This design was run with modified .lib files in place of the original ASAP7 PDK's. Gate delays, capacitances and power were changed (see the excerpt below), so these are not the results of the original ASAP7. The PDK's .lef, .gds and wire RC files are unchanged.

<file path="config.mk">
export PLATFORM = asap7
export DESIGN_NAME = serial_rx_deserializer
export DESIGN_NICKNAME = d
export VERILOG_FILES = /design/src/rtl/serial_rx_deserializer.sv
export SDC_FILE = /design/constraint.sdc
export NUM_CORES = 1
export LEC_CHECK = 0
export BUFFER_PORTS_ARGS = -buffer_cell BUFx4_ASAP7_75t_R
export CAP_MARGIN = 10
export CORE_UTILIZATION = 30
export CORNER = TC
export DETAILED_ROUTE_END_ITERATION = 10
export PLACE_DENSITY_LB_ADDON = 0.3
export SLEW_MARGIN = 40
export SYNTH_ARGS = -nofsm -noshare
export SYNTH_HDL_FRONTEND = slang
export SYNTH_SLANG_ARGS = --single-unit
export TC_NLDM_LIB_FILES = /design/modified/asap7sc7p5t_AO_RVT_TT_nldm_211120.lib /design/modified/asap7sc7p5t_INVBUF_RVT_TT_nldm_220122.lib /design/modified/asap7sc7p5t_OA_RVT_TT_nldm_211120.lib /design/modified/asap7sc7p5t_SIMPLE_RVT_TT_nldm_211120.lib /design/modified/asap7sc7p5t_SEQ_RVT_TT_nldm_220123.lib
</file>
<file path="constraint.sdc">
# times in ps, capacitances in fF
create_clock -name clk -period 514 [get_ports clk]
set_input_delay 77.1 -clock clk [delete_from_list [all_inputs] [get_ports clk]]
set_output_delay 77.1 -clock clk [all_outputs]
set_load 2 [all_outputs]
</file>
<file path="src/rtl/serial_rx_deserializer.sv">
// 8N1 serial receiver: synchronizes SIn, deserializes LSB-first frames and
// holds each received byte in a one-entry valid/ready output buffer.
module serial_rx_deserializer #(
  parameter int unsigned CLOCK_FREQ = 100_000_000,
  parameter int unsigned BAUD_RATE  = 115_200
) (
  input  logic       clk,
  input  logic       rst,
  input  logic       SIn,
  output logic [7:0] DataOut,
  output logic       DataOutValid,
  input  logic       DataOutReady,
  output logic       FramingError,
  output logic       Overrun
);

  localparam int unsigned BIT_TIME  = CLOCK_FREQ / BAUD_RATE;
  localparam int unsigned HALF_TIME = BIT_TIME / 2;
  localparam int unsigned CNT_W     = (BIT_TIME > 1) ? $clog2(BIT_TIME) : 1;
  localparam logic [CNT_W-1:0] BIT_LAST  = CNT_W'(BIT_TIME - 1);
  localparam logic [CNT_W-1:0] HALF_LAST = CNT_W'(HALF_TIME - 1);

  typedef enum logic [1:0] {IDLE, START, DATA, STOP} RxState;

  RxState           state, stateNext;
  logic [CNT_W-1:0] cnt, cntNext;
  logic [2:0]       bitIdx, bitIdxNext;
  logic [7:0]       shiftReg, shiftNext;
  logic [7:0]       dataNext;
  logic             validNext, ferrNext, ovrNext;
  logic             sync1, sync2;
  logic             primed, armed;

  // Next-state, datapath and output-buffer decisions.
  always_comb begin
    stateNext  = state;
    cntNext    = cnt;
    bitIdxNext = bitIdx;
    shiftNext  = shiftReg;
    dataNext   = DataOut;
    validNext  = DataOutValid && !DataOutReady;
    ferrNext   = 1'b0;
    ovrNext    = 1'b0;
    case (state)
      IDLE: begin
        if (armed && !sync2) begin
          stateNext = START;
          cntNext   = '0;
        end
      end
      START: begin
        if (cnt == HALF_LAST) begin
          cntNext    = '0;
          bitIdxNext = 3'd0;
          stateNext  = sync2 ? IDLE : DATA;
        end else begin
          cntNext = cnt + CNT_W'(1);
        end
      end
      DATA: begin
        if (cnt == BIT_LAST) begin
          cntNext           = '0;
          shiftNext[bitIdx] = sync2;
          bitIdxNext        = bitIdx + 3'd1;
          if (bitIdx == 3'd7) stateNext = STOP;
        end else begin
          cntNext = cnt + CNT_W'(1);
        end
      end
      STOP: begin
        if (cnt == BIT_LAST) begin
          cntNext   = '0;
          stateNext = IDLE;
          if (!sync2) begin
            ferrNext = 1'b1;
          end else if (DataOutValid && !DataOutReady) begin
            ovrNext = 1'b1;
          end else begin
            dataNext  = shiftReg;
            validNext = 1'b1;
          end
        end else begin
          cntNext = cnt + CNT_W'(1);
        end
      end
      default: stateNext = IDLE;
    endcase
  end

  // armed requires a genuinely sampled high line after reset, so the tail
  // of a frame cut by reset cannot be mistaken for a start bit.
  always_ff @(posedge clk) begin
    if (rst) begin
      sync1        <= 1'b1;
      sync2        <= 1'b1;
      primed       <= 1'b0;
      armed        <= 1'b0;
      state        <= IDLE;
      cnt          <= '0;
      bitIdx       <= 3'd0;
      shiftReg     <= 8'h00;
      DataOut      <= 8'h00;
      DataOutValid <= 1'b0;
      FramingError <= 1'b0;
      Overrun      <= 1'b0;
    end else begin
      sync1        <= SIn;
      sync2        <= sync1;
      primed       <= 1'b1;
      armed        <= armed || (primed && sync1);
      state        <= stateNext;
      cnt          <= cntNext;
      bitIdx       <= bitIdxNext;
      shiftReg     <= shiftNext;
      DataOut      <= dataNext;
      DataOutValid <= validNext;
      FramingError <= ferrNext;
      Overrun      <= ovrNext;
    end
  end

endmodule

</file>
<file path="asap7_excerpts/config.mk">
# Excerpt of asap7/config.mk
# A value set with ?= is a default, which the design's own settings replace.
export DONT_USE_CELLS          = *x1p*_ASAP7* *xp*_ASAP7*
export DONT_USE_CELLS          += SDF* ICG*
export PLACE_DENSITY ?= 0.60
export MIN_ROUTING_LAYER       ?= M2
export MIN_CLK_ROUTING_LAYER   ?= M4
export MAX_ROUTING_LAYER       ?= M7
</file>
<file path="asap7_excerpts/tech.lef">
# Excerpt of asap7/lef/asap7_tech_1x_201209.lef
LAYER M1
  TYPE ROUTING ;
  DIRECTION VERTICAL ;
  PITCH 0.036 ;
  WIDTH 0.018 ;
END M1
LAYER M2
  TYPE ROUTING ;
  DIRECTION HORIZONTAL ;
  WIDTH 0.018 ;
  PITCH 0.045 0.036 ;
END M2
LAYER M3
  TYPE ROUTING ;
  DIRECTION VERTICAL ;
  PITCH 0.036 ;
  WIDTH 0.018 ;
END M3
LAYER M4
  TYPE ROUTING ;
  DIRECTION HORIZONTAL ;
  PITCH 0.048 ;
  WIDTH 0.024 ;
END M4
LAYER M5
  TYPE ROUTING ;
  DIRECTION VERTICAL ;
  PITCH 0.048 ;
  WIDTH 0.024 ;
END M5
LAYER M6
  TYPE ROUTING ;
  DIRECTION HORIZONTAL ;
  PITCH 0.064 ;
  WIDTH 0.032 ;
END M6
LAYER M7
  TYPE ROUTING ;
  DIRECTION VERTICAL ;
  PITCH 0.064 ;
  WIDTH 0.032 ;
  TYPE ROUTING ;
  DIRECTION VERTICAL ;
END M7
# Excerpt of asap7/lef/asap7sc7p5t_28_R_1x_220121a.lef
SITE asap7sc7p5t
  CLASS CORE ;
  SIZE 0.054 BY 0.270 ;
END asap7sc7p5t
</file>
<file path="asap7_excerpts/setRC.tcl">
# Excerpt of asap7/setRC.tcl
# kohm/um and fF/um, for estimates until the routed wires are extracted.
set_layer_rc -layer M2 -resistance 4.62311E-02 -capacitance 1.84542E-01
set_layer_rc -layer M3 -resistance 3.63251E-02 -capacitance 1.53955E-01
set_layer_rc -layer M4 -resistance 2.03083E-02 -capacitance 1.89434E-01
set_layer_rc -layer M5 -resistance 1.93005E-02 -capacitance 1.71593E-01
set_layer_rc -layer M6 -resistance 1.18619E-02 -capacitance 1.76146E-01
set_layer_rc -layer M7 -resistance 1.25311E-02 -capacitance 1.47030E-01
set_wire_rc -signal -resistance 3.23151E-02 -capacitance 1.73323E-01
set_wire_rc -clock -resistance 5.13971E-02 -capacitance 1.44549E-01
</file>
<file path="asap7_excerpts/modified/cells.lib">
/* Modified .lib (not the original ASAP7 values) */
/* Excerpt of the modified library that the flow read. It holds, for a selection of cell families,
   the type with the most instances after synthesis of the first run. Some cells of the worst setup
   path after synthesis of the first run are included. Delay tables are given for some arcs of that
   path, cut to the rows and columns near its slews and loads. Where several tables fit an arc's
   edges, the slowest sets its delay; tables that set no delay on this path are left out. Further
   tables are examples, with their first few index points only. Units and nominal conditions, the
   same in each file, are given once. Everything else is left out. */
/* /design/modified/asap7sc7p5t_AO_RVT_TT_nldm_211120.lib (modified) */
library (asap7sc7p5t_AO_RVT_TT_nldm_211120) {
  delay_model : table_lookup;
  capacitive_load_unit (1,ff);
  leakage_power_unit : "1pW";
  time_unit : "1ps";
  voltage_unit : "1V";
  nom_voltage : 0.7;
  lu_table_template (delay_template_7x7_x1) {
    variable_1 : input_net_transition;
    variable_2 : total_output_net_capacitance;
  }
  cell (AO21x1_ASAP7_75t_R) {
    area : 0.08748;
    leakage_power () {
      value : 107.986;
    }
    pin (Y) {
      direction : output;
      function : "(A1 * A2) + (B)";
      max_capacitance : 46.08;
      timing () {
        related_pin : "A1";
        timing_sense : positive_unate;
        timing_type : combinational;
        cell_rise (delay_template_7x7_x1) {
          index_1 ("5, 10, 20");
          index_2 ("0.72, 1.44, 2.88");
          values ( \
            "12.6214, 15.0986, 19.6001", \
            "13.46, 15.9361, 20.4334", \
            "15.0005, 17.4792, 21.9856" \
          );
        }
      }
    }
    pin (A1) {
      direction : input;
      capacitance : 0.733953;
    }
    pin (A2) {
      direction : input;
      capacitance : 0.752426;
    }
    pin (B) {
      direction : input;
      capacitance : 0.753373;
    }
  }
}
/* /design/modified/asap7sc7p5t_INVBUF_RVT_TT_nldm_220122.lib (modified) */
library (asap7sc7p5t_INVBUF_RVT_TT_nldm_211120) {
  lu_table_template (delay_template_7x7_x1) {
    variable_1 : input_net_transition;
    variable_2 : total_output_net_capacitance;
  }
  power_lut_template (power_template_7x7_x1) {
    variable_1 : input_transition_time;
    variable_2 : total_output_net_capacitance;
  }
  cell (BUFx2_ASAP7_75t_R) {
    area : 0.0729;
    leakage_power () {
      value : 126.876;
    }
    pin (Y) {
      direction : output;
      function : "A";
      max_capacitance : 92.16;
    }
    pin (A) {
      direction : input;
      capacitance : 0.683877;
    }
  }
  cell (BUFx3_ASAP7_75t_R) {
    area : 0.08748;
    pin (Y) {
      direction : output;
      function : "A";
      max_capacitance : 92.16;
      timing () {
        related_pin : "A";
        timing_sense : positive_unate;
        timing_type : combinational;
        cell_fall (delay_template_7x7_x1) {
          index_1 ("10, 20");
          index_2 ("2.88, 5.76");
          values ( \
            "17.2758, 20.4318", \
            "20.3586, 23.4972" \
          );
        }
      }
    }
    pin (A) {
      direction : input;
      capacitance : 0.805875;
    }
  }
  cell (INVx1_ASAP7_75t_R) {
    area : 0.04374;
    leakage_power () {
      value : 58.8326;
    }
    pin (Y) {
      direction : output;
      function : "!A";
      max_capacitance : 46.08;
      timing () {
        related_pin : "A";
        timing_sense : negative_unate;
        timing_type : combinational;
        cell_rise (delay_template_7x7_x1) {
          index_1 ("5, 10, 20");
          index_2 ("0.72, 1.44");
          values ( \
            "3.868, 5.5111", \
            "4.87164, 6.5049", \
            "6.49219, 8.55042" \
          );
        }
      }
      internal_power () {
        related_pin : "A";
        rise_power (power_template_7x7_x1) {
          index_1 ("5, 10, 20");
          index_2 ("0.72, 1.44, 2.88");
          values ( \
            "0.0753771, 0.0773493, 0.0786817", \
            "0.0720669, 0.0739276, 0.0744973", \
            "0.0709063, 0.0720824, 0.0744205" \
          );
        }
      }
    }
    pin (A) {
      direction : input;
      capacitance : 0.595131;
    }
  }
}
/* /design/modified/asap7sc7p5t_OA_RVT_TT_nldm_211120.lib (modified) */
library (asap7sc7p5t_OA_RVT_TT_nldm_211120) {
  lu_table_template (delay_template_7x7_x1) {
    variable_1 : input_net_transition;
    variable_2 : total_output_net_capacitance;
  }
  power_lut_template (power_template_7x7_x1) {
    variable_1 : input_transition_time;
    variable_2 : total_output_net_capacitance;
  }
  cell (OA211x2_ASAP7_75t_R) {
    area : 0.11664;
    leakage_power () {
      value : 95.0676;
    }
    pin (Y) {
      direction : output;
      function : "(A1 * B * C) + (A2 * B * C)";
      max_capacitance : 92.16;
      timing () {
        related_pin : "B";
        timing_sense : positive_unate;
        timing_type : combinational;
        when : "(A1 * A2 * C)";
        cell_fall (delay_template_7x7_x1) {
          index_1 ("5, 10");
          index_2 ("1.44, 2.88, 5.76");
          values ( \
            "20.3522, 22.6775, 26.4058", \
            "21.3645, 23.7093, 27.4156" \
          );
        }
      }
      internal_power () {
        related_pin : "C";
        when : "(!A1 * A2 * B)";
        rise_power (power_template_7x7_x1) {
          index_1 ("5, 10, 20");
          index_2 ("1.44, 2.88, 5.76");
          values ( \
            "0.142312, 0.146986, 0.152959", \
            "0.140821, 0.145601, 0.151984", \
            "0.13976, 0.144173, 0.150172" \
          );
        }
      }
    }
    pin (A1) {
      direction : input;
      capacitance : 0.507616;
    }
    pin (A2) {
      direction : input;
      capacitance : 0.537584;
    }
    pin (B) {
      direction : input;
      capacitance : 0.409564;
    }
    pin (C) {
      direction : input;
      capacitance : 0.420632;
    }
  }
}
/* /design/modified/asap7sc7p5t_SIMPLE_RVT_TT_nldm_211120.lib (modified) */
library (asap7sc7p5t_SIMPLE_RVT_TT_nldm_211120) {
  lu_table_template (delay_template_7x7_x1) {
    variable_1 : input_net_transition;
    variable_2 : total_output_net_capacitance;
  }
  cell (AND3x1_ASAP7_75t_R) {
    area : 0.08748;
    leakage_power () {
      value : 109.828;
    }
    pin (Y) {
      direction : output;
      function : "(A * B * C)";
      max_capacitance : 46.08;
      timing () {
        related_pin : "A";
        timing_sense : positive_unate;
        timing_type : combinational;
        cell_rise (delay_template_7x7_x1) {
          index_1 ("5, 10");
          index_2 ("0.72, 1.44, 2.88");
          values ( \
            "14.2371, 16.6956, 20.9002", \
            "15.0794, 17.5687, 21.725" \
          );
        }
      }
    }
    pin (A) {
      direction : input;
      capacitance : 0.672321;
    }
    pin (B) {
      direction : input;
      capacitance : 0.630437;
    }
    pin (C) {
      direction : input;
      capacitance : 0.629611;
    }
  }
  cell (NAND2x1_ASAP7_75t_R) {
    area : 0.08748;
    leakage_power () {
      value : 64.7772;
    }
    pin (Y) {
      direction : output;
      function : "(!A) + (!B)";
      max_capacitance : 46.08;
      timing () {
        related_pin : "A";
        timing_sense : negative_unate;
        timing_type : combinational;
        cell_rise (delay_template_7x7_x1) {
          index_1 ("5, 10");
          index_2 ("0.72, 1.44");
          values ( \
            "6.84889, 8.80526", \
            "7.98105, 10.0016" \
          );
        }
      }
    }
    pin (A) {
      direction : input;
      capacitance : 0.940674;
    }
    pin (B) {
      direction : input;
      capacitance : 0.940814;
    }
  }
  cell (NOR2x1_ASAP7_75t_R) {
    area : 0.08748;
    leakage_power () {
      value : 81.2422;
    }
    pin (Y) {
      direction : output;
      function : "(!A * !B)";
      max_capacitance : 46.08;
      timing () {
        related_pin : "A";
        timing_sense : negative_unate;
        timing_type : combinational;
        cell_rise (delay_template_7x7_x1) {
          index_1 ("5, 10, 20");
          index_2 ("0.72, 1.44, 2.88");
          values ( \
            "9.49606, 12.3667, 18.0219", \
            "11.0345, 13.9278, 19.6124", \
            "13.4771, 16.6966, 22.4117" \
          );
        }
      }
    }
    pin (A) {
      direction : input;
      capacitance : 1.09148;
    }
    pin (B) {
      direction : input;
      capacitance : 1.10873;
    }
  }
  cell (OR3x1_ASAP7_75t_R) {
    area : 0.08748;
    leakage_power () {
      value : 64.2112;
    }
    pin (Y) {
      direction : output;
      function : "(A) + (B) + (C)";
      max_capacitance : 46.08;
    }
    pin (A) {
      direction : input;
      capacitance : 0.621084;
    }
    pin (B) {
      direction : input;
      capacitance : 0.580715;
    }
    pin (C) {
      direction : input;
      capacitance : 0.581015;
    }
  }
  cell (OR3x2_ASAP7_75t_R) {
    area : 0.10206;
    pin (Y) {
      direction : output;
      function : "(A) + (B) + (C)";
      max_capacitance : 92.16;
      timing () {
        related_pin : "A";
        timing_sense : positive_unate;
        timing_type : combinational;
        cell_fall (delay_template_7x7_x1) {
          index_1 ("40, 80");
          index_2 ("2.88, 5.76, 11.52");
          values ( \
            "34.0184, 38.8467, 46.9028", \
            "41.4174, 46.3801, 54.5996" \
          );
        }
      }
    }
    pin (A) {
      direction : input;
      capacitance : 0.621033;
    }
    pin (B) {
      direction : input;
      capacitance : 0.578668;
    }
    pin (C) {
      direction : input;
      capacitance : 0.609494;
    }
  }
  cell (OR5x1_ASAP7_75t_R) {
    area : 0.11664;
    pin (Y) {
      direction : output;
      function : "(A) + (B) + (C) + (D) + (E)";
      max_capacitance : 46.08;
      timing () {
        related_pin : "E";
        timing_sense : positive_unate;
        timing_type : combinational;
        cell_fall (delay_template_7x7_x1) {
          index_1 ("5, 10");
          index_2 ("0.72, 1.44");
          values ( \
            "33.1626, 36.4896", \
            "33.967, 37.2672" \
          );
        }
      }
    }
    pin (A) {
      direction : input;
      capacitance : 0.542494;
    }
    pin (B) {
      direction : input;
      capacitance : 0.49315;
    }
    pin (C) {
      direction : input;
      capacitance : 0.491406;
    }
    pin (D) {
      direction : input;
      capacitance : 0.492068;
    }
    pin (E) {
      direction : input;
      capacitance : 0.531241;
    }
  }
  cell (XNOR2x2_ASAP7_75t_R) {
    area : 0.16038;
    leakage_power () {
      value : 260.191;
    }
    pin (Y) {
      direction : output;
      function : "(A * B) + (!A * !B)";
      max_capacitance : 92.16;
      timing () {
        related_pin : "A";
        timing_sense : positive_unate;
        timing_type : combinational;
        when : "B";
        cell_rise (delay_template_7x7_x1) {
          index_1 ("5, 10, 20");
          index_2 ("1.44, 2.88, 5.76");
          values ( \
            "14.5237, 16.9748, 21.184", \
            "15.2894, 17.7402, 21.9503", \
            "16.7805, 19.2231, 23.4176" \
          );
        }
      }
    }
    pin (A) {
      direction : input;
      capacitance : 0.914296;
    }
    pin (B) {
      direction : input;
      capacitance : 0.883927;
    }
  }
}
/* /design/modified/asap7sc7p5t_SEQ_RVT_TT_nldm_220123.lib (modified) */
library (asap7sc7p5t_SEQ_RVT_TT_nldm_220123) {
  lu_table_template (delay_template_7x7) {
    variable_1 : input_net_transition;
    variable_2 : total_output_net_capacitance;
  }
  power_lut_template (passive_power_template_7x1) {
    variable_1 : input_transition_time;
  }
  cell (DFFHQNx1_ASAP7_75t_R) {
    area : 0.2916;
    leakage_power () {
      value : 160.816;
    }
    pin (QN) {
      direction : output;
      function : "IQN";
      max_capacitance : 46.08;
      timing () {
        related_pin : "CLK";
        timing_sense : non_unate;
        timing_type : rising_edge;
        cell_fall (delay_template_7x7) {
          index_1 ("5, 10, 20");
          index_2 ("2.88, 5.76, 11.52");
          values ( \
            "54.8188, 66.3752, 85.5626", \
            "56.4353, 67.9921, 87.1748", \
            "59.4775, 71.0372, 90.2266" \
          );
        }
      }
    }
    pin (CLK) {
      direction : input;
      capacitance : 0.479483;
      internal_power () {
        when : "(!D * !QN)";
        fall_power (passive_power_template_7x1) {
          index_1 ("5, 10, 20");
          values ( \
            "0.367256, 0.365059, 0.361284" \
          );
        }
      }
    }
    pin (D) {
      direction : input;
      capacitance : 0.56441;
    }
    ff (IQN,IQNN) {
      clocked_on : "CLK";
      next_state : "!D";
    }
  }
}
</file>
(results with the modified .lib)
=== Word level (Yosys, flattened, before mapping) ===
Index checks and enable logic that the tools add are counted.

* Add/subtract/negate cells: 2
* Multiply operators: 0
* Div/mod/pow operators: 0
* Magnitude comparators: 2
* Equality and inequality tests: 11
* Shift-type cells: 0
* Multiplexer cells: 23
* Bitwise logic cells: 4
* Reduce and logical (&&, ||, !) cells: 16

{| class="wikitable"
|+ Operator list
! kind !! number
|-
| 2-to-1 mux 10 bit || 3
|-
| one-hot mux 10 bit (3 select lines) || 1
|-
| 2-to-1 mux 2 bit || 6
|-
| adder 10 x 1 -> 10 bit, second input constant || 1
|-
| equality test 10 bit, second input constant || 1
|-
| equality test 10 x 9 -> 1 bit, second input constant || 1
|-
| != test 2 bit, second input constant || 5
|-
| bitwise mux 8 bit || 1
|-
| one-hot mux 2 bit (4 select lines) || 1
|-
| 2-to-1 mux 1 bit || 7
|-
| 2-to-1 mux 3 bit || 2
|-
| one-hot mux 3 bit (2 select lines) || 1
|-
| AND reduction 5 bit || 1
|-
| equality test 2 bit, second input constant || 2
|-
| logical AND 1 bit || 4
|-
| less-than comparator 3 x 4 -> 1 bit, second input constant || 1
|-
| inverter 1 bit || 4
|-
| AND reduction 4 bit || 1
|-
| OR reduction 4 bit || 1
|-
| adder 3 x 1 -> 3 bit, second input constant || 1
|-
| demux 1 bit (select 3 bit) || 1
|-
| equality test 3 bit, second input constant || 1
|-
| >= comparator 3 x 1 -> 1 bit, second input constant || 1
|-
| AND reduction 3 bit || 1
|-
| 8 further kinds || 9
|}

* Flip-flop bits (word level): 38
* Latch bits: 0
* Bits in writable memories: 0
* Memory bits (read-only): 0
* Input bits: 4
* Output and inout bits: 11
* Logic and storage cells: 70
* Memories: 0

=== Logic depth before layout (Yosys ltp) ===
Gate-level depths: netlist of the first run.

* Depth in word-level cells: 5
* Gate-level depth with buffers: 7
* Mapped depth without buffers: 5

=== Worst setup path before layout of the first run ===
Ideal clock, no wire load.

* Path kind: reg2reg
* Start: reg cnt[1]
* End: reg shiftReg[6]
* Setup time: 5.0 ps
* Arrival time: 216.2 ps
* Required time: 509.0 ps
* Path slack: 292.8 ps
* Cell stages (with the launch flop): 7
* Path buffers: 1
* Period minus slack after synthesis: 221.2 ps
* Path through: DFFHQNx1 > OR3x2 > OR2x2 > OR5x1 > BUFx3 > OR4x1 > OA211x2

* Cells in the longest elaborated chain, start to end: 2

{| class="wikitable"
|+ Ends and longest elaborated chain
! what !! RTL line !! text
|-
| start: declaration || 26 || <nowiki>logic [CNT_W-1:0] cnt, cntNext;</nowiki>
|-
| start signal: assignment || 112 || <nowiki>cnt <= cntNext;</nowiki>
|-
| equality test 10 bit || 61 || <nowiki>if (cnt == BIT_LAST) begin</nowiki>
|-
| AND reduction 2 bit (no line) || -- ||
|-
| end signal: assignment || 114 || <nowiki>shiftReg <= shiftNext;</nowiki>
|-
| end: declaration || 28 || <nowiki>logic [7:0] shiftReg, shiftNext;</nowiki>
|}

Every way passes these cells.
A chain may end at the register's enable or synchronous reset.

=== Worst setup path after layout of the first run ===
* Start: reg cnt[5]
* End: reg shiftReg[6]

The elaborated chain is that of the path after synthesis.

=== Use of the excerpt's cells after synthesis of the first run ===
{| class="wikitable"
|+ Cells by type
! cell !! number !! total area (um^2)
|-
| DFFHQNx1 || 38 || 11.081
|-
| INVx1 || 35 || 1.531
|-
| AND3x1 || 15 || 1.312
|-
| OA211x2 || 14 || 1.633
|-
| NAND2x1 || 14 || 1.225
|-
| OR3x1 || 13 || 1.137
|-
| BUFx2 || 7 || 0.510
|-
| NOR2x1 || 6 || 0.525
|-
| BUFx3 || 5 || 0.437
|-
| XNOR2x2 || 4 || 0.642
|-
| OR5x1 || 4 || 0.467
|-
| AO21x1 || 4 || 0.350
|-
| OR3x2 || 1 || 0.102
|-
| other types (14) || 54 || 6.371
|-
| total || 214 || 27.323
|}

=== Slew, load and delay along the worst setup path after synthesis of the first run ===
Ideal clock, no wire load.

* Path kind: reg2reg
* Clock arrival at the launching flip-flop: 0.0 ps

{| class="wikitable"
|+ Arcs
! cell !! arc !! transitions !! input transition (ps) !! load capacitance (fF) !! arc delay (ps) !! arrival at the output (ps)
|-
| DFFHQNx1 || CLK -> QN || rise -> fall || 0.0 || 4.36 || 59.1 || 59.1
|-
| OR3x2 || A -> Y || fall -> fall || 41.2 || 3.88 || 35.9 || 95.0
|-
| OR2x2 || B -> Y || fall -> fall || 16.9 || 1.64 || 19.6 || 114.6
|-
| OR5x1 || E -> Y || fall -> fall || 8.7 || 0.81 || 34.1 || 148.7
|-
| BUFx3 || A -> Y || fall -> fall || 12.3 || 5.61 || 21.0 || 169.7
|-
| OR4x1 || D -> Y || fall -> fall || 14.4 || 0.40 || 26.8 || 196.5
|-
| OA211x2 || B -> Y || fall -> fall || 8.8 || 0.56 || 19.7 || 216.2
|}

* Arrival time: 216.2 ps
* Required time: 509.0 ps
* Path slack: 292.8 ps

(results with the modified .lib)
==> results of run 1 <==
==> final cells by class <==
cell class / instances / area share [%]
sequential: 38 / 36.3
timing repair buffer: 14 / 4.68
tap: 70 / 6.69
multi-input combinational: 129 / 45.1
clock buffer: 6 / 1.77
inverter: 35 / 5.01
clock inverter: 2 / 0.478
==> synth_stat cells <==
cell      instances
OA31x2            2
NAND3x1           1
BUFx2             7
OR4x1             5
OA211x2          14
OR3x2             1
OA221x2           1
AO31x2            1
OR3x1            13
XNOR2x2           4
AND3x1           15
AOI211x1          1
OR5x1             4
AND2x2            7
BUFx3             5
NOR2x1            6
AO21x1            4
NOR3x1            2
NAND2x1          14
OA21x2            6
DFFHQNx1         38
AOI21x1           2
OR2x2             3
AND4x1            7
AND5x1            3
OAI21x1          13
INVx1            35
==> critical path: stages, from the launching register on <==
cell and delay, ps:
DFFHQNx1 70, OR3x2 38, OR2x2 21, OR5x1 53, OR4x1 32, OA211x2 20
==> flip-flops by register name, summed over array words and instances, names as in the netlist <==
name and count:
cnt 10, DataOut 8, shiftReg 8, bitIdx 3, state 2, DataOutValid 1
FramingError 1, Overrun 1, armed 1, primed 1, sync1 1, sync2 1
==> cell families after synthesis <==
family	Yosys count	synth area share, %
buffers and inverters	47	9.07
XOR/XNOR	4	2.35
AND/OR/NAND/NOR	81	28.2
flip-flops	38	40.6
AO/OA/AOI/OAI	44	19.9
==> layout by cell type, fill, tap and decap left out, types with 2 or more instances in the layout <==
master    count
DFFHQNx1     38
INVx1        35
AND3x1       15
NAND2x1      14
OA211x2      14
BUFx4        14
OR3x1        13
OAI21x1      13
AND2x2        7
AND4x1        7
NOR2x1        6
OA21x2        6
OR4x1         5
BUFx2         5
OR5x1         4
AO21x1        4
XNOR2x2       4
OR2x2         3
AND5x1        3
OA31x2        2
AOI21x1       2
NOR3x1        2
INVx3         2
==> power by group <==
group          internal (W)  switching [W]  leakage, nW
logic             0.0000102      0.0000227         15.8
clock network     0.0000180      0.0000307        0.716
registers         0.0000584     0.00000450         5.84
==> metal layers <==
| metal | vias up | track usage, % |
|---|---|---|
| M1 | 753 | - |
| M2 | 966 | 9.80 |
| M3 | 61 | 7.06 |
| M4 | 12 | 1.35 |
| M5 | 0 | 1.08 |
| M6 | 0 | 0 |
| M7 | - | 0 |
==> worst min-delay path by stage <==
stage                startpoint               end  slack [ps]
6_report       sync1$_SDFF_PP1_  sync2$_SDFF_PP1_          37
5_1_grt        sync1$_SDFF_PP1_  sync2$_SDFF_PP1_          40
4_1_cts        sync1$_SDFF_PP1_  sync2$_SDFF_PP1_          38
3_5_place_dp   sync1$_SDFF_PP1_  sync2$_SDFF_PP1_          44
3_3_place_gp   sync1$_SDFF_PP1_  sync2$_SDFF_PP1_          44
2_1_floorplan  sync1$_SDFF_PP1_  sync2$_SDFF_PP1_          42
==> per-stage QoR <==
step / hold slack [ps] / instances
floorplan: 42.2 / 214
global route: 39.5 / 294
detailed placement: 44.1 / 286
finish: 37.5 / 294
global placement: 43.5 / 286
CTS: 38.2 / 294
==> impl_results.md, run 1 <==
- Status: finished, final reports clean
- R2R setup slack: 276 ps
- Vias: 1,792
- DRC marker count from the first detailed-route iteration: 54
- Post-CTS Hold Buffers: 0
- First-pass GRT wire length: 712 um
- WS Path Type: reg2reg
- Hold WC Path Type: reg2reg
- Worst clock skew: 4.78 ps
- Drt first pass iters: 4
- CTS tree: done
- Fin. Hold Viols: 0
- Crit path DAT: 283 ps
- Synth area leader: DFFHQNx1
- Total grt overflow: 0
- Syn Inst Count: 214
- Maximum vdd drop: 1510 uV
- Worst Setup SP: cnt[5]$_SDFFE_PP0P_
- #FFs+latches synth: 38
- Final setup violation count: 0
- Routability-driven placement congestion ratio: 0.532
- RR Endpoint: shiftReg[6]$_SDFFE_PP0P_
- Clock Sinks: 38
- Synth Warn #: 1
- FF-to-FF Start: cnt[5]$_SDFFE_PP0P_
- Finished Cell Area: 30.5 um2
- Max clock buf depth: 2
- Final Cycle Share: 46.3%
- Clock transition at path regs: 31 ps
- Worst-Skew Late Latency: 47 ps
- Multi-input gate area: 13.8 um2
- GRT Util Overall: 3.94%
- Io pins: 15
- Post-Route WL: 411 um
- Fin worst setup slack: 276 ps
- Number of fill cells: 433
- Layout area overhead: 11.7%
- Synth top area share: 40.6%
- Dpl ws: 273 ps
- Worst EP required: 559 ps
- H-tree depth: 2
- Hpwl dp: 296 um
- Cell variety after synth: 27
- Worst setup SP type: flip-flop
- Final ANT Viol Nets: 0
- Wl on M2: 188 um
- Largest net degree at the start of global routing: 24
- Via density: 6.10
- CP Max Fanout: 7
- R2R depth: 5
- Tot Pwr: 0.000144 W
- Post-CTS Setup Inserts: 0
- Die Y: 11.5 um
- Initial Utilization: 30.4%
- Actual slew at the worst max-slew pin: 97.0 ps
- Diodes inserted: 0
- Final #Nets: 227
- Horiz. Die Dim: 11.5 um
- Seq/Total Area, Yosys: 40.6%
- IO buf count: 14
- Crit end category: flip-flop
- Unrepaired setup endpoints after global routing: false
- Vias in the first global route: 1,615
- Placed Area: 29.8 um2
- Wire length on M3: 190 um
- Core box area: 89.8 um2
- Share of layout cells above drive strength 1: 27.2%
- Setup TNS: 0 ps
- Die area: 133 um2
- Final Critical Period: 238 ps
- Syn avg cell area: 0.128 um2
- Net Count, Synth: 218
- Hold Path Depth: 1
- DRC violations left: 0
- Wirelength per Cell: 1.40 um
- Static leakage: 22.3 nW
- Total CTS buffers: 5
- Max layer used: M5
- CTS Root Cell: BUFx2
- # resized after CTS: 0
- M4 Wirelength: 24 um
- Core Rows: 35
- Synth area leaders: DFFHQNx1 41%, OA211x2 6.0%, INVx1 5.6%, OAI21x1 5.5%, AND3x1 4.8%
- Cell Area, Synth: 27.3 um2
- Fin util: 34.0%
- Max Clock Freq: 4.20 GHz
- PD cells: 4730 mW/mm2
- Maxcap violations: 0
- Setup crit end: shiftReg[6]$_SDFFE_PP0P_
- Register area: 11.1 um2
- Final Max Tran Viols: 0
- Max-slew headroom: 69.7%
Power figures use the tool's default switching activity.
==> run 2, diff against run 1 <==
==> constraint.sdc (replaced) <==
# times in ps, capacitances in fF
create_clock -name clk -period 210 [get_ports clk]
set_input_delay 31.5 -clock clk [delete_from_list [all_inputs] [get_ports clk]]
set_output_delay 31.5 -clock clk [all_outputs]
set_load 2 [all_outputs]
(results with the modified .lib)
==> impl_results.md, run 2 (synthesized netlist as in run 1, its figures left out) <==
- Max-slew headroom: 83.3% (was 69.7%)
- Hold WC Path Type: in2reg (was reg2reg)
- R2R setup slack: 14 ps (was 276 ps)
- Drt first pass iters: 4 (unchanged)
- NetSw: 0.000139 W (was 0.0000579 W)
- Total grt overflow: 0 (unchanged)
- Top Registers: cnt (10), DataOut (8), shiftReg (8) (unchanged)
- Final setup violation count: 0 (unchanged)
- Seq pwr share: 42.1% (was 43.5%)
- IO buf count: 14 (unchanged)
- Hpwl dp: 334 um (was 296 um)
- Slowest-stage cell, CP: DFFHQNx1 (unchanged)
- DRC marker count from the first detailed-route iteration: 83 (was 54)
- Biggest register: cnt (unchanged)
- Share of layout cells above drive strength 1: 33.6% (was 27.2%)
- Gate power share: 26.4% (was 22.7%)
- Wirelength per Cell: 1.39 um (was 1.40 um)
- Horiz. Die Dim: 11.5 um (unchanged)
- DRC violations left: 0 (unchanged)
- Unrepaired setup endpoints after global routing: false (unchanged)
- Worst EP required: 246 ps (was 559 ps)
- WS Path Type: reg2reg (unchanged)
- Top Usage Layer GRT: M2 (unchanged)
- Layout area overhead: 18.4% (was 11.7%)
- Final Critical Period: 196 ps (was 238 ps)
- Finished Cell Area: 32.3 um2 (was 30.5 um2)
- GRT Util Overall: 4.23% (was 3.94%)
- M4 global-route usage: 1.35% (unchanged)
- # resized after CTS: 0 (unchanged)
- Die Y: 11.5 um (unchanged)
- Crit path DAT: 232 ps (was 283 ps)
- Int Pwr: 0.000218 W (was 0.0000865 W)
- H-tree depth: 2 (unchanged)
- Static leakage: 26.0 nW (was 22.3 nW)
- Most frequent cells in the layout: 38 x DFFHQNx1, 34 x INVx1, 18 x BUFx3, 15 x AND3x1 (was 38 x DFFHQNx1, 35 x INVx1, 15 x AND3x1)
- Clock power frac: 31.6% (was 33.7%)
- Non-filler cells, final: 314 (was 294)
- Fin. Hold Viols: 0 (unchanged)
- First-pass GRT wire length: 739 um (was 712 um)
- Final Cycle Share: 93.3% (was 46.3%)
- Initial Utilization: 30.4% (unchanged)
- Placed Area: 31.6 um2 (was 29.8 um2)
- CTS Root Cell: BUFx2 (unchanged)
- FF-to-FF Start: cnt[4]$_SDFFE_PP0P_ (was cnt[5]$_SDFFE_PP0P_)
- Worst setup SP type: flip-flop (unchanged)
- Final #Nets: 248 (was 227)
- Die area: 133 um2 (unchanged)
- Actual slew at the worst max-slew pin: 53.4 ps (was 97.0 ps)
- Max Clock Freq: 5.11 GHz (was 4.20 GHz)
- Core Rows: 35 (unchanged)
- Core box area: 89.8 um2 (unchanged)
- Clock Sinks: 38 (unchanged)
- Max FFs per register: 10 (unchanged)
- Global Route M3 Usage: 8.16% (was 7.06%)
- Post-CTS Hold Buffers: 1 (was 0)
- M2 Resource Use GR: 9.76% (was 9.80%)
- PD cells: 11,100 mW/mm2 (was 4730 mW/mm2)
- Total CTS buffers: 5 (unchanged)
- CP max stage delay: 54 ps (was 70 ps)
- Worst Setup SP: cnt[4]$_SDFFE_PP0P_ (was cnt[5]$_SDFFE_PP0P_)
- Sw frac: 38.9% (was 40.1%)
- Hold Path Origin: DataOutReady (was sync1$_SDFF_PP1_)
- Vias: 1,835 (was 1,792)
- Largest net degree at the start of global routing: 22 (was 24)
- Maxcap violations: 0 (unchanged)
- Commonest non-fill, non-tap cell in the layout: DFFHQNx1 (unchanged)
- Crit end category: flip-flop (unchanged)
- Post-Route WL: 437 um (was 411 um)
- Status: finished, final reports clean (unchanged)
- Maximum vdd drop: 3420 uV (was 1510 uV)
- CP Max Fanout: 6 (was 7)
- Final Max Tran Viols: 0 (unchanged)
- Diodes inserted: 0 (unchanged)
- Final ANT Viol Nets: 0 (unchanged)
- Worst-Skew Late Latency: 45 ps (was 47 ps)
- CTS tree: done (unchanged)
- Io pins: 15 (unchanged)
- Worst clock skew: 3.95 ps (was 4.78 ps)
- Clock transition at path regs: 29 ps (was 31 ps)
- Dpl cells: 305 (was 286)
- Vias in the first global route: 1,679 (was 1,615)
- Post-CTS Setup Inserts: 0 (unchanged)
- Via density: 5.84 (was 6.10)
- Routability-driven placement congestion ratio: 0.583 (was 0.532)
- Max clock buf depth: 2 (unchanged)
- Critical-path cell list: INVx1, OR4x1, OR5x1, BUFx3, OAI21x1, AND3x1 (was OR3x2, OR2x2, OR5x1, OR4x1, OA211x2)
- Number of fill cells: 419 (was 433)
==> run 2: cell types whose count changed in the layout (fill, tap and decap cells not counted) <==
cell	previous run	this run
INVx2	0	1
INVx1	35	34
INVx3	2	1
BUFx6f	0	1
BUFx3	0	18
BUFx2	5	7
==> run 2: path summary, 6_finish.rpt <==
check / end / cells after the start
worst min register to register: sync2$_SDFF_PP1_ / 1
worst min-delay path: Overrun$_SDFF_PP0_ / 3
worst max register to register: shiftReg[4]$_SDFFE_PP0P_ / 6
worst max-delay path: shiftReg[4]$_SDFFE_PP0P_ / 6
==> run 2: critical path, delay by kind of cell (launching register included) <==
family          cells  cell delay [ps]
compound gates      1                8
buf+inv             2               32
flops               1               54
simple gates        3               92
==> run 2: power groups by stage <==
stage	sequential, W	clock (W)	combinational (W)
2_1_floorplan	0.000154	0	0.0000821
3_3_place_gp	0.000156	0	0.0000935
3_5_place_dp	0.000157	0	0.0000934
4_1_cts	0.000150	0.000115	0.0000940
5_1_grt	0.000151	0.000121	0.0000991
6_report	0.000150	0.000113	0.0000942
==> run 2: stage by stage <==
stage | worst slack, ps | setup TNS, ps | hold slack [ps] | total power (W) | util, %
6_report | 14.1 | 0 | 8.71 | 0.000357 | 36.0
5_1_grt | 6.55 | 0 | 7.25 | 0.000371 | 36.0
4_1_cts | 13.6 | 0 | 1.69 | 0.000360 | 35.9
3_5_place_dp | 14.1 | 0 | 43.3 | 0.000250 | 35.2
3_3_place_gp | 18.7 | 0 | 43.0 | 0.000250 | 35.2
2_1_floorplan | -5.82 | -16.4 | 36.7 | 0.000236 | -
==> run 2: area by class of cell <==
type | count | area [um2] | area share, %
sequential | 38 | 11.1 | 34.3
clock buffer | 6 | 0.539 | 1.67
multi-input combinational | 129 | 13.8 | 42.6
timing repair buffer | 35 | 3.30 | 10.2
tap | 70 | 2.04 | 6.31
clock inverter | 1 | 0.0729 | 0.225
inverter | 35 | 1.55 | 4.78
==> run 2: per-layer routing <==
metal  share of wire [%]  up-vias  routed length (um)
M5                   2.3        0                  10
M3                    48       54                 209
M6                     0        0                   0
M4                   4.3       13                  19
M7                     0        -                   0
M2                    45      974                 198
M1                     -      794                   -
==> run 3, diff against run 2 <==
--- a/config.mk
+++ b/config.mk
@@ -9,8 +9,10 @@
 export CAP_MARGIN = 10
 export CORE_UTILIZATION = 30
 export CORNER = TC
+export CTS_BUF_LIST = BUFx4_ASAP7_75t_R BUFx8_ASAP7_75t_R
 export DETAILED_ROUTE_END_ITERATION = 10
 export PLACE_DENSITY_LB_ADDON = 0.3
+export RECOVER_POWER = 50
 export SLEW_MARGIN = 40
 export SYNTH_ARGS = -nofsm -noshare
 export SYNTH_HDL_FRONTEND = slang
(results with the modified .lib)
==> impl_results.md, run 3 (synthesized netlist as in run 1, its figures left out) <==
- Status: finished, final reports clean (unchanged)
- Wl on M2: 197 um (was 198 um)
- First-pass GRT wire length: 738 um (was 739 um)
- Final #Nets: 247 (was 248)
- Top Usage Layer GRT: M2 (unchanged)
- Share of layout cells above drive strength 1: 33.3% (was 33.6%)
- GRT Util Overall: 4.25% (was 4.23%)
- Global Route M3 Usage: 7.98% (was 8.16%)
- Maxcap violations: 0 (unchanged)
- Horiz. Die Dim: 11.5 um (unchanged)
- Hold WC Path Type: in2reg (unchanged)
- DRC marker count from the first detailed-route iteration: 79 (was 83)
- Max FFs per register: 10 (unchanged)
- Wire length on M3: 205 um (was 209 um)
- M2 Resource Use GR: 9.73% (was 9.76%)
- Total grt overflow: 0 (unchanged)
- Worst-Skew Late Latency: 47 ps (was 45 ps)
- H-tree depth: 2 (unchanged)
- Top Registers: cnt (10), DataOut (8), shiftReg (8) (unchanged)
- Drt first pass iters: 4 (unchanged)
- IO buf count: 14 (unchanged)
- Diodes inserted: 0 (unchanged)
- Via density: 5.88 (was 5.84)
- Vias: 1,840 (was 1,835)
- PD cells: 11,700 mW/mm2 (was 11,100 mW/mm2)
- Final Cycle Share: 93.3% (about the same)
- M4 global-route usage: 1.35% (unchanged)
- Max Clock Freq: 5.11 GHz (about the same)
- Initial Utilization: 30.4% (unchanged)
- Unrepaired setup endpoints after global routing: false (unchanged)
- Setup TNS: 0 ps (unchanged)
- Fin worst setup slack: 14.2 ps (was 14.1 ps)
- Worst EP required: 255 ps (was 246 ps)
- Post-Route WL: 435 um (was 437 um)
- Tot Pwr: 0.000378 W (was 0.000357 W)
- Clock Sinks: 38 (unchanged)
- Dpl ws: 14.1 ps (unchanged)
- Final Critical Period: 196 ps (about the same)
- Max-slew headroom: 80.1% (was 83.3%)
- Largest net degree at the start of global routing: 22 (unchanged)
- M4 Wirelength: 19 um (unchanged)
- Post-CTS Setup Inserts: 0 (unchanged)
- Die area: 133 um2 (unchanged)
- Final Max Tran Viols: 0 (unchanged)
- Layout area overhead: 18.5% (was 18.4%)
- Wirelength per Cell: 1.39 um (about the same)
- CTS Root Cell: BUFx4 (was BUFx2)
- Number of fill cells: 424 (was 419)
- Commonest non-fill, non-tap cell in the layout: DFFHQNx1 (unchanged)
- Crit end category: flip-flop (unchanged)
- Final setup violation count: 0 (unchanged)
- Crit path DAT: 241 ps (was 232 ps)
- Io pins: 15 (unchanged)
- Hpwl dp: 334 um (unchanged)
- Vias in the first global route: 1,673 (was 1,679)
- WS Path Type: reg2reg (unchanged)
- Biggest register: cnt (unchanged)
- Most frequent cells in the layout: 38 x DFFHQNx1, 34 x INVx1, 19 x BUFx4, 15 x AND3x1, 15 x BUFx3 (was 38 x DFFHQNx1, 34 x INVx1, 18 x BUFx3, 15 x AND3x1)
- Worst setup SP type: flip-flop (unchanged)
- Actual slew at the worst max-slew pin: 63.7 ps (was 53.4 ps)
- CTS tree: done (unchanged)
- Max clock buf depth: 2 (unchanged)
- Core box area: 89.8 um2 (unchanged)
- Fin util: 36.0% (about the same)
- Clock transition at path regs: 18 ps (was 29 ps)
- Worst clock skew: 2.54 ps (was 3.95 ps)
- Die Y: 11.5 um (unchanged)
- Fin. Hold Viols: 0 (unchanged)
- Total CTS buffers: 5 (unchanged)
- Maximum vdd drop: 3990 uV (was 3420 uV)
- Routability-driven placement congestion ratio: 0.583 (unchanged)
- DRC violations left: 0 (unchanged)
- Final ANT Viol Nets: 0 (unchanged)
- CP Max Fanout: 6 (unchanged)
- Core Rows: 35 (unchanged)
- Static leakage: 26.1 nW (was 26.0 nW)
[run 3: timing repair]
item | in CTS | in global routing
resized for setup | 0 | 0
hold endpoints to repair | 1 | 0
hold buffers | 1 | 0
[run 3: final timing paths]
check | to | from | cells after the start | slack (ps)
worst max register to register | shiftReg[4]$_SDFFE_PP0P_ | cnt[4]$_SDFFE_PP0P_ | 6 | 14
worst min register to register | sync2$_SDFF_PP1_ | sync1$_SDFF_PP1_ | 1 | 43
worst min-delay path | sync1$_SDFF_PP1_ | SIn | 2 | 4
worst max-delay path | shiftReg[4]$_SDFFE_PP0P_ | cnt[4]$_SDFFE_PP0P_ | 6 | 14
[run 3: area by class of cell]
cell class	instances	area [um2]	share of cell area (%)
multi-input cells	129	13.8	42.5
clock inverters	1	0.0729	0.225
inverters	35	1.55	4.77
repair buffers	34	3.18	9.82
flip-flops and latches	38	11.1	34.2
well taps	70	2.04	6.31
clock buffers	6	0.685	2.12
[run 3: worst max-delay path, stage by stage (launching register included)]
cell and delay [ps]:
DFFHQNx1 52, INVx1 10, OR4x1 36, OR5x1 40
BUFx3 22, OR3x1 22, AND3x1 10
[run 3: stage by stage]
step / hold slack [ps] / std cells / cell area (um2)
4_1_cts: 3.54 / 313 / 32.4
5_1_grt: 2.16 / 313 / 32.4
2_1_floorplan: 36.7 / 214 / 27.4
6_report: 4.47 / 313 / 32.4
3_5_place_dp: 43.3 / 305 / 31.6
3_3_place_gp: 43.0 / 305 / 31.6
[run 3: power breakdown]
part	switching [W]	internal (W)	total, W
Clock	0.0000712	0.0000622	0.000133
Combinational	0.0000615	0.0000322	0.0000937
Sequential	0.00000739	0.000144	0.000151
Total	0.000140	0.000238	0.000378
[run 3: metal layers]
metal  part of all wire, %  up-vias
M1                       -      792
M2                      45      976
M3                      47       59
M4                     4.4       13
M5                     3.0        0
M6                       0        0
M7                       0        -
